### src/rtl/code_pkg.sv
// Shared types and default sizing for the count-code receive decoder.
`timescale 1ns/1ps
package code_pkg;
  localparam int unsigned CODE_W_DEF     = 64;
  localparam int unsigned LOCK_CNT_DEF   = 4;
  localparam int unsigned UNLOCK_CNT_DEF = 2;
  localparam int unsigned ERR_W_DEF      = 16;

  typedef enum logic [1:0] {
    HUNT,
    SYNC,
    LOCKED
  } state_t;
endpackage

### src/rtl/code_dec_gray2bin.sv
// Combinational Gray-to-binary converter: each binary bit is the XOR of all Gray bits at or above it.
`timescale 1ns/1ps
module gray2bin #(
  parameter int unsigned W = 64
) (
  input  logic [W-1:0] g_i,
  output logic [W-1:0] b_o
);
  always_comb begin
    b_o = '0;
    for (int unsigned i = 0; i < W; i++) begin
      b_o[i] = ^(g_i >> i);
    end
  end
endmodule

### src/rtl/code_dec.sv
// Dual-channel count-code receiver: channel select, Gray decode, sequence lock FSM, error counter.
// Optional cross-channel check enabled by defining CODE_DEC_XCHECK_EN (drives XErr).
`timescale 1ns/1ps
module code_dec
  import code_pkg::*;
#(
  parameter int unsigned W          = CODE_W_DEF,
  parameter int unsigned LOCK_CNT   = LOCK_CNT_DEF,
  parameter int unsigned UNLOCK_CNT = UNLOCK_CNT_DEF,
  parameter int unsigned ERR_W      = ERR_W_DEF
) (
  input  logic             Clk,
  input  logic             Reset,
  input  logic             En,
  input  logic             Slt,
  input  logic [W-1:0]     Code0,
  input  logic [W-1:0]     Code1,
  output logic [W-1:0]     Dout,
  output logic             Dvalid,
  output logic             Locked,
  output logic             Mismatch,
  output logic [ERR_W-1:0] ErrCnt,
  output logic             XErr
);
  localparam int unsigned GW = $clog2(LOCK_CNT + 1);
  localparam int unsigned BW = $clog2(UNLOCK_CNT + 1);

  logic [W-1:0]     s1_word_q;
  logic             s1_slt_q;
  logic             s1_v_q;
  logic [W-1:0]     dec_word;
  logic [W-1:0]     dout_q;
  logic             dvalid_q;
  state_t           state_q;
  logic [W-1:0]     exp_q;
  logic [GW-1:0]    good_q;
  logic [BW-1:0]    bad_q;
  logic             locked_q;
  logic             mism_q;
  logic [ERR_W-1:0] errcnt_q;
  logic             hit;

  gray2bin #(.W(W)) u_g2b_sel (
    .g_i (s1_word_q),
    .b_o (dec_word)
  );

  // Capture and decode stages
  always_ff @(posedge Clk or posedge Reset) begin
    if (Reset) begin
      s1_word_q <= '0;
      s1_slt_q  <= 1'b0;
      s1_v_q    <= 1'b0;
      dout_q    <= '0;
      dvalid_q  <= 1'b0;
    end else begin
      s1_v_q <= En;
      if (En) begin
        s1_word_q <= Slt ? Code1 : Code0;
        s1_slt_q  <= Slt;
      end
      dvalid_q <= s1_v_q;
      dout_q   <= s1_slt_q ? dec_word : s1_word_q;
    end
  end

`ifdef CODE_DEC_XCHECK_EN
  logic [W-1:0] s1_c0_q;
  logic [W-1:0] s1_c1_q;
  logic [W-1:0] dec_c1;
  logic         xerr_q;

  gray2bin #(.W(W)) u_g2b_x (
    .g_i (s1_c1_q),
    .b_o (dec_c1)
  );

  always_ff @(posedge Clk or posedge Reset) begin
    if (Reset) begin
      s1_c0_q <= '0;
      s1_c1_q <= '0;
      xerr_q  <= 1'b0;
    end else begin
      if (En) begin
        s1_c0_q <= Code0;
        s1_c1_q <= Code1;
      end
      xerr_q <= s1_v_q && (s1_c0_q != dec_c1);
    end
  end

  assign XErr = xerr_q;
`else
  assign XErr = 1'b0;
`endif

  assign hit = (dout_q == exp_q);

  // Every valid word re-seeds the expected value, so a single jump costs one mismatch only
  always_ff @(posedge Clk or posedge Reset) begin
    if (Reset) begin
      state_q  <= HUNT;
      exp_q    <= '0;
      good_q   <= '0;
      bad_q    <= '0;
      locked_q <= 1'b0;
      mism_q   <= 1'b0;
      errcnt_q <= '0;
    end else begin
      mism_q <= 1'b0;
      if (dvalid_q) begin
        exp_q <= dout_q + 1'b1;
        unique case (state_q)
          HUNT: begin
            good_q  <= GW'(1);
            state_q <= SYNC;
          end
          SYNC: begin
            if (hit) begin
              good_q <= good_q + 1'b1;
              if (good_q == GW'(LOCK_CNT - 1)) begin
                state_q  <= LOCKED;
                locked_q <= 1'b1;
                bad_q    <= '0;
              end
            end else begin
              good_q <= GW'(1);
            end
          end
          LOCKED: begin
            if (hit) begin
              bad_q <= '0;
            end else begin
              mism_q <= 1'b1;
              if (errcnt_q != '1) errcnt_q <= errcnt_q + 1'b1;
              if (bad_q == BW'(UNLOCK_CNT - 1)) begin
                state_q  <= HUNT;
                locked_q <= 1'b0;
                bad_q    <= '0;
              end else begin
                bad_q <= bad_q + 1'b1;
              end
            end
          end
          default: begin
            state_q  <= HUNT;
            locked_q <= 1'b0;
          end
        endcase
      end
    end
  end

  assign Dout     = dout_q;
  assign Dvalid   = dvalid_q;
  assign Locked   = locked_q;
  assign Mismatch = mism_q;
  assign ErrCnt   = errcnt_q;
endmodule

### config.mk
export PLATFORM = ihp-sg13g2
export DESIGN_NAME = code_dec
export DESIGN_NICKNAME = d
export VERILOG_FILES = /design/src/rtl/code_pkg.sv /design/src/rtl/code_dec_gray2bin.sv /design/src/rtl/code_dec.sv
export SDC_FILE = /design/constraint.sdc
export NUM_CORES = 1
export LEC_CHECK = 0
export BUFFER_PORTS_ARGS = -buffer_cell sg13g2_buf_2
export CAP_MARGIN = 20
export CORE_MARGIN = 22
export CORE_UTILIZATION = 45
export CTS_CLUSTER_SIZE = 8
export DETAILED_ROUTE_END_ITERATION = 8
export PLACE_DENSITY = 0.67
export SLEW_MARGIN = 5
export SYNTH_ARGS = -nofsm -noshare
export SYNTH_HDL_FRONTEND = slang
export SYNTH_SLANG_ARGS = --single-unit
### constraint.sdc
create_clock -name Clk -period 7.1 [get_ports Clk]
set_input_delay 1.42 -clock Clk [delete_from_list [all_inputs] [get_ports Clk]]
set_output_delay 1.42 -clock Clk [all_outputs]
set_load 0.1 [all_outputs]
==> flow_metrics.tcl, run 1 <==
set metrics [dict create \
    status "finished, final reports clean" \
    ant_nets 0 \
    utilization_pct 53.2 \
    cts_buffers 33 \
    fin_worst_skew_ps 9.85 \
    via_per_inst 5.97 \
    dieArea_um2 69600 \
    grt_max_degree 9 \
    hold_viol 0 \
    p_leak_nw 1540 \
    cts-hold-fix-buffers 0 \
    synth_seq_cells 220 \
    area_growth_pct 15.6 \
    startpoint_type "flop" \
    wl_um 44700 \
    drt-initial-drc-count 349 \
    initial_core_util_pct 46.0 \
    synth_nets 1405 \
    fmax_mhz 324 \
    tightest_slew_ps 448 \
    die-width_um 264 \
    netlist_area_um2 21800 \
    clk_latency_ps 300 \
    cts.clk_slew.worst_paths_ps 30 \
    fill_cells 2619 \
    grt_usage_pct 8.32 \
    rsz0062_at_grt "false" \
    top_level_ports 216 \
    synthCells 1273 \
    wl_metal3_um 20200 \
    r2r_slack_ps 4020 \
    grt_first_pass_wirelength_um 66700 \
    wl_metal4_um 1270 \
    synthTopCellsByArea "dfrbpq_1, xnor2_1, xor2_1, a21oi_1, nor2_1" \
    worstPathArrival_ps 3260 \
    clockBufferDepth 3 \
    peakVddDrop_v 0.00508 \
    hpwlAfterDp_um 36700 \
    drive_gt1_share_pct 16.8 \
    cts_tree "done" \
    cap_violations 0 \
    htree_levels 2 \
    antenna_found_initial 0 \
    critical_path_class "reg2reg" \
    core_area_um2 47300 \
    detail_route.drc_violations 0 \
    antennaDiodeCount 0 \
    netlist_top_cells_count "dfrbpq_1, a21oi_1, xnor2_1, nor2_1, xor2_1" \
    taps 0 \
    dpl_cell_area_um2 23800 \
    die_y_um 264 \
    clock_tree.root_cell "buf_8" \
    finalMaxSlewViolations 0 \
    cts_resized 0 \
    max_stage_delay_ps 450 \
    yosys_warnings 1 \
    crit_chain "nand2_1 > a21oi_2 > or4_1 > nand4_1 > xnor2_1 > xnor2_1 > xnor2_1 > buf_1 > xor2_1 > mux2_1 > xnor2_1" \
    wl_metal2_um 23300 \
    synth.distinct_cells 33 \
    hold_ws_ps 189 \
    finalSetupTns_ps 0 \
    overflow 0 \
    p_per_area_nw_per_um2 227 \
    cts_num_sinks 220 \
    synth_top_area_share_pct 49.5 \
    wl_per_cell_um 29.0 \
    synth_largest_area_cell "dfrbpq_1" \
    drtPass1Iterations 4 \
    relSlewSlack_pct 82.2 \
    hold_class "reg2reg" \
    p_total_w 0.00570 \
    slowest_stage "xnor2_1" \
    crit_path_end_kind "flop" \
    cts_setup_buffers 0 \
    synth_ff_type "dfrbpq_1" \
    portBuffers 214 \
    yosysMostFrequentCell "dfrbpq_1" \
    crit_required_ps 7280 \
    num-nets-final 1677 \
    grt_pass1_vias 9697 \
    place.gp.congestion 0.559 \
    ys_seq_area_share_pct 49.5 \
    path_max_fanout 8 \
    avgSynthCellArea_um2 17.1 \
    rows 57 \
    vias 9210 \
    critPathMostFrequentCell "xnor2_1" \
    finalCritPeriodShare_pct 43.4 \
    setup_violations 0 \
    drv_fanout 0 \
    fin_area_um2 25100 \
    min_period_ps 3080 \
]
where the power goes:
group	internal [W]	total [W]	switching, W
clock network	0.000623	0.000969	0.000345
logic	0.000873	0.00229	0.00142
registers	0.00216	0.00244	0.000287
placed cells by master, fill, tap and decap left out, types with 12 or more instances in the layout:
| cell | count |
|---|---|
| a21oi_1 | 173 |
| xnor2_1 | 168 |
| buf_1 | 110 |
| nor2_1 | 139 |
| buf_2 | 214 |
| inv_1 | 29 |
| nor4_1 | 17 |
| mux2_1 | 16 |
| xor2_1 | 137 |
| and2_1 | 12 |
| nand2_1 | 92 |
| dfrbpq_1 | 220 |
| nor2b_1 | 56 |
| o21ai_1 | 33 |
| nand4_1 | 22 |
| nand3_1 | 24 |
| buf_16 | 28 |
routing by layer:
| layer | share of wire (%) | global-route usage [%] | vias up |
|---|---|---|---|
| Metal3 | 45 | 13.6 | 116 |
| Metal2 | 52 | 20.1 | 4214 |
| Metal5 | 0 | 0 | - |
| Metal1 | - | - | 4880 |
| Metal4 | 2.8 | 0.363 | 0 |
cells by family after synthesis:
logic type                after synthesis  share of synthesized area [%]
buffers and inverters                 116                           4.16
and+or+nand+nor                       404                           15.7
other                                   1                         0.0334
AOI/OAI and AO/OA                     211                           8.90
muxes                                  16                           1.33
DFF                                   220                           49.5
xor gates and xnor gates              305                           20.3
state kept, by name, summed over array words and instances (netlist names), 2 cells and up:
register / flops
Dout: 64
good_q: 3
bad_q: 2
ErrCnt: 16
s1_word_q: 64
state_q: 2
exp_q: 64
worst max-delay path: cells and delay by family (launching register included):
kind	cells	cell delay, ps
buffers and inverters	1	280
muxes	1	220
DFF	1	260
xor gates and xnor gates	5	1470
AOI/OAI and AO/OA	1	150
and+or+nand+nor	3	590
through the flow:
stage / std cells / setup slack, ps
floorplan: 1273 / 1750
global placement: 1510 / 4130
detailed placement: 1510 / 4030
CTS: 1544 / 4020
global route: 1544 / 3760
finish: 1544 / 4020
layout make-up:
type	instances	area (µm²)	area share, %
Timing Repair Buffer	324	2740	10.9
Inverter	29	158	0.628
Clock inverter	1	10.9	0.0433
Sequential cell	220	10800	42.9
Tie cell	1	7.26	0.0289
Clock buffer	33	1390	5.52
Multi-Input combinational cell	936	10100	40.0
path summary, 6_finish.rpt:
| check | from | end | cells after the start |
|---|---|---|---|
| hold / removal | s1_v_q | Dvalid | 0 |
| setup reg to reg | s1_word_q[61] | Dout[6] | 11 |
| min in group asynchronous | Reset | exp_q[0] | 2 |
| max in group asynchronous | Reset | s1_word_q[47] | 7 |
| hold reg to reg | s1_v_q | Dvalid | 0 |
| setup / recovery | s1_word_q[61] | Dout[6] | 11 |
(Power assumes the default switching activity.)
==> inputs of run 2 (changes only) <==
==> constraint.sdc (replaced) <==
create_clock -name Clk -period 3.2 [get_ports Clk]
set_input_delay 0.64 -clock Clk [delete_from_list [all_inputs] [get_ports Clk]]
set_output_delay 0.64 -clock Clk [all_outputs]
set_load 0.1 [all_outputs]
==> run 2 against run 1 <==
Via count is essentially flat. Combinational power grew 120%. First-iteration DRC count grew 3.4%. Non-clock buffer count grew 1. Register-to-register slack lost 3500 ps. Global-route usage is essentially flat. Routed wire length shrank 0.14%. Maximum frequency grew 16%. Cell area is essentially flat. Critical path type unchanged.
==> flow_metrics.tcl, run 2 (synthesized netlist as in run 1, its figures left out) <==
set metrics [dict create \
    overflow 0 \
    rsz0062_at_grt "false" \
    dieArea_um2 69600 \
    cts_tree "done" \
    rows 57 \
    top_level_ports 216 \
    grt_usage_pct 8.30 \
    initial_core_util_pct 46.0 \
    htree_levels 2 \
    clk_latency_ps 300 \
    power_switching_w 0.00454 \
    grt_pass1_vias 9592 \
    cts_setup_buffers 0 \
    finalCritPeriodShare_pct 82.8 \
    hpwlAfterDp_um 36400 \
    drtPass1Iterations 4 \
    path_max_fanout 7 \
    critical_path_class "reg2reg" \
    cap_violations 0 \
    wl_um 44600 \
    pwr-share-comb_pct 40.3 \
    cts-hold-fix-buffers 0 \
    crit_required_ps 3380 \
    cts_resized 0 \
    wl_per_cell_um 28.9 \
    wl_metal4_um 966 \
    antennaDiodeCount 0 \
    drive_gt1_share_pct 16.9 \
    area_growth_pct 15.6 \
    cts_buffers 33 \
    antenna_found_initial 0 \
    detail_route.drc_violations 0 \
    core_area_um2 47300 \
    finalSetupTns_ps 0 \
    hold_class "reg2reg" \
    dpl_cell_area_um2 23800 \
    cts_num_sinks 220 \
    fin_area_um2 25200 \
    startpoint_type "flop" \
    mostFrequentLayoutCells "dfrbpq_1, buf_2, a21oi_1, xnor2_1, nor2_1" \
    min_period_ps 2650 \
    cts.clk_slew.worst_paths_ps 30 \
    die-width_um 264 \
    tightest_slew_ps 513 \
    portBuffers 214 \
    relSlewSlack_pct 79.5 \
    pwr-share-seq_pct 42.6 \
    status "finished, final reports clean" \
    worstPathArrival_ps 2830 \
    taps 0 \
    ant_nets 0 \
    p_per_area_nw_per_um2 503 \
    place.gp.congestion 0.571 \
    wl_metal2_um 23700 \
    drt-initial-drc-count 361 \
    vias 9203 \
    grt_max_degree 9 \
    setup_violations 0 \
    r2r_slack_ps 550 \
    grt_first_pass_wirelength_um 66800 \
    via_per_inst 5.96 \
    wl_metal3_um 20000 \
    num-nets-final 1678 \
    hold_viol 0 \
    power_frac_clock_pct 17.1 \
    die_y_um 264 \
    clockBufferDepth 3 \
    finalMaxSlewViolations 0 \
    p_leak_nw 1530 \
    final_common_cell "dfrbpq_1" \
    clock_tree.root_cell "buf_8" \
    crit_path_end_kind "flop" \
    fmax_mhz 377 \
    drv_fanout 0 \
    peakVddDrop_v 0.0368 \
    fin_worst_skew_ps 7.23 \
    highest_layer "Metal4" \
    sw_frac_of_total_pct 35.9 \
    internal_power_w 0.00811 \
]
## run 2: changes by cell type in the layout (fill, tap and decap cells not counted)
cell and change:
inv_1 -1, inv_2 +1, buf_2 +1
## run 2: per-layer routing
metal	track usage, %	up-vias
Metal2	20.2	4239
Metal3	13.4	91
Metal5	0	-
Metal4	0.300	0
Metal1	-	4873
## run 2: worst paths after layout
check / startpoint / to / cells past startpoint
max: s1_word_q[63] / Dout[13] / 11
min in group asynchronous: Reset / exp_q[5] / 2
min: s1_v_q / Dvalid / 0
max reg2reg: s1_word_q[63] / Dout[13] / 11
min reg2reg: s1_v_q / Dvalid / 0
max in group asynchronous: Reset / Dout[59] / 6
## run 2: through the flow
stage / cells / utilization [%] / hold slack, ps / setup slack [ps] / total power, W
final: 1545 / 53.2 / 187 / 549 / 0.0127
after global routing: 1545 / 53.2 / 192 / 296 / 0.0132
after CTS: 1545 / 53.2 / 186 / 530 / 0.0127
after detailed placement: 1511 / 50.3 / 184 / 543 / 0.0105
after global placement: 1511 / 50.3 / 185 / 630 / 0.0104
after floorplan: 1273 / - / 184 / 464 / 0.00950
## run 2: power groups by stage
stage          Clock (W)  Combinational (W)  Sequential, W
2_1_floorplan          0            0.00305        0.00645
3_3_place_gp           0            0.00504        0.00540
3_5_place_dp           0            0.00511        0.00542
4_1_cts          0.00218            0.00513        0.00540
5_1_grt          0.00227            0.00550        0.00547
6_report         0.00216            0.00510        0.00539
## run 2: critical path, cell delays in order, from the launching register on
cell	delay, ps
dfrbpq_1	220
xnor2_1	160
a21oi_2	130
or4_1	130
nand4_1	370
xnor2_1	320
xnor2_1	250
xnor2_1	370
buf_1	270
xnor2_1	140
nand2_1	80
xnor2_1	100
## run 2: layout make-up
| cell class | instances | area, µm² |
|---|---|---|
| Clock buffer | 33 | 1390 |
| Tie cell | 1 | 7.26 |
| Sequential cell | 220 | 10800 |
| Fill cell | 2633 | 22100 |
| Multi-Input combinational cell | 936 | 10100 |
| Clock inverter | 1 | 10.9 |
| Timing Repair Buffer | 325 | 2750 |
| Inverter | 29 | 160 |
==> inputs of run 3 (changes only) <==
--- a/config.mk
+++ b/config.mk
@@ -11,7 +11,7 @@
 export CORE_UTILIZATION = 45
 export CTS_CLUSTER_SIZE = 8
 export DETAILED_ROUTE_END_ITERATION = 8
-export PLACE_DENSITY = 0.67
+export PLACE_DENSITY = 0.7
 export SLEW_MARGIN = 5
 export SYNTH_ARGS = -nofsm -noshare
 export SYNTH_HDL_FRONTEND = slang
==> constraint.sdc (replaced) <==
create_clock -name Clk -period 2.2 [get_ports Clk]
set_input_delay 0.44 -clock Clk [delete_from_list [all_inputs] [get_ports Clk]]
set_output_delay 0.44 -clock Clk [all_outputs]
set_load 0.1 [all_outputs]
==> run 3 against run 2 <==
Routed wire length shrank 0.20%. Combinational power is 52% higher. Sequential share of layout area fell by 0.41 points. Sequential power is 45% higher. Sequential cell count is the same. Die area did not move. First-iteration DRC count up 23%. Non-clock buffer count increased by 34. Critical path type unchanged.
==> flow_metrics.tcl, run 3 (synthesized netlist as in run 1, its figures left out) <==
set metrics [dict create \
    finalCritPeriodShare_pct 93.6 \
    peakVddDrop_v 0.0220 \
    tightest_slew_ps 294 \
    wl_metal3_um 19700 \
    portBuffers 214 \
    cts_num_sinks 220 \
    antenna_found_initial 0 \
    hold_class "reg2reg" \
    htree_levels 2 \
    drive_gt1_share_pct 18.0 \
    crit-reg2reg-launch "s1_word_q[59]" \
    wl_metal4_um 1280 \
    via_per_inst 5.89 \
    critical_path_class "reg2reg" \
    initial_core_util_pct 46.0 \
    grt_usage_pct 8.30 \
    grt_pass1_vias 9529 \
    overflow 0 \
    cts_buffers 33 \
    core_area_um2 47300 \
    drv_fanout 0 \
    dp.cells 1538 \
    area_growth_pct 17.1 \
    p_leak_nw 1520 \
    cts.clk_slew.worst_paths_ps 30 \
    hp-start "s1_v_q" \
    cap_violations 0 \
    cts_tree "done" \
    critPathLaunch "s1_word_q[59]" \
    hold_viol 0 \
    worst_slack_ps 141 \
    dieArea_um2 69600 \
    top_level_ports 216 \
    startpoint_type "flop" \
    r2r_slack_ps 140 \
    fmax_mhz 486 \
    rows 57 \
    status "finished, final reports clean" \
    rsz0062_at_grt "true" \
    drtPass1Iterations 4 \
    wl_metal2_um 23600 \
    setup_violations 0 \
    path_max_fanout 5 \
    drt-initial-drc-count 443 \
    grt_max_degree 9 \
    clock_tree.root_cell "buf_8" \
    place.gp.congestion 0.563 \
    hpwlAfterDp_um 36400 \
    crit_path_end_kind "flop" \
    antennaDiodeCount 0 \
    stdcell_count 1579 \
    taps 0 \
    relSlewSlack_pct 88.3 \
    crit_required_ps 2380 \
    finalMaxSlewViolations 0 \
    grt_first_pass_wirelength_um 66500 \
    vias 9306 \
    clk_latency_ps 300 \
    clockBufferDepth 3 \
    wl_per_cell_um 28.2 \
    final_common_cell "buf_2" \
    die-width_um 264 \
    wl_um 44600 \
    detail_route.drc_violations 0 \
    fin_worst_skew_ps 7.31 \
    p_per_area_nw_per_um2 735 \
    die_y_um 264 \
    min_period_ps 2060 \
    mostFrequentLayoutCells "buf_2, dfrbpq_1, a21oi_1, xnor2_1, nor2_1" \
    num-nets-final 1712 \
    worstPathArrival_ps 2240 \
    place_ws_ps -130 \
    ant_nets 0 \
]
[run 3: changes by cell type in the layout (fill, tap and decap cells not counted), sizes merged]
cell	previous run	this run
buf	358	392
[run 3: path summary, 6_finish.rpt]
kind / endpoint / depth (start not counted)
worst min-delay path: Dvalid / 0
worst min register to register: Dvalid / 0
max in group asynchronous: exp_q[14] / 5
worst max register to register: Dout[6] / 11
worst max-delay path: Dout[6] / 11
min in group asynchronous: exp_q[3] / 3
[run 3: area by class of cell]
cell class              instances  area [µm²]
fillers                      2573       21800
flip-flops and latches        220       10800
multi-input cells             936       10100
repair buffers                359        3030
clock buffers                  33        1390
inverters                      29         163
clock inverters                 1        10.9
tie cells                       1        7.26
[run 3: power by group]
part / internal [W] / total (W) / switching, W
Combinational: 0.00304 / 0.00776 / 0.00472
Clock: 0.00201 / 0.00314 / 0.00113
Sequential: 0.00699 / 0.00782 / 0.000829
Total: 0.0120 / 0.0187 / 0.00668
[run 3: per-layer routing]
| layer | GRT usage (%) | up-vias | share of wire [%] |
|---|---|---|---|
| Metal5 | 0 | - | 0 |
| Metal1 | - | 4952 | - |
| Metal3 | 13.2 | 115 | 44 |
| Metal4 | 0.570 | 0 | 2.9 |
| Metal2 | 20.3 | 4239 | 53 |
[run 3: critical path, cell delays in order (launching register included)]
cell and delay [ps]:
dfrbpq_1 250, xnor2_1 210, or4_1 150, nand4_1 190, xnor2_1 190, xnor2_1 130
buf_2 120, xnor2_1 100, buf_2 120, xor2_1 180, mux2_1 220, xnor2_1 90
[run 3: what timing repair did]
item | CTS | global route
setup buffers | 2 | 5
pin swaps | 1 | 6
resized for setup | 0 | 2
endpoints found under the setup margin | 12 | 26
hold buffers | 0 | 0
[run 3: stage by stage]
| stage | util (%) | TNS [ps] | total power [W] | cell area [µm²] | hold WS (ps) |
|---|---|---|---|---|---|
| 6_report | 53.9 | 0 | 0.0187 | 25500 | 201 |
| 5_1_grt | 53.9 | -5.05 | 0.0196 | 25500 | 211 |
| 2_1_floorplan | - | -103 | 0.0138 | 21800 | 184 |
| 3_3_place_gp | 50.8 | -360 | 0.0153 | 24000 | 192 |
| 4_1_cts | 53.8 | 0 | 0.0187 | 25400 | 204 |
| 3_5_place_dp | 50.8 | -935 | 0.0154 | 24000 | 195 |
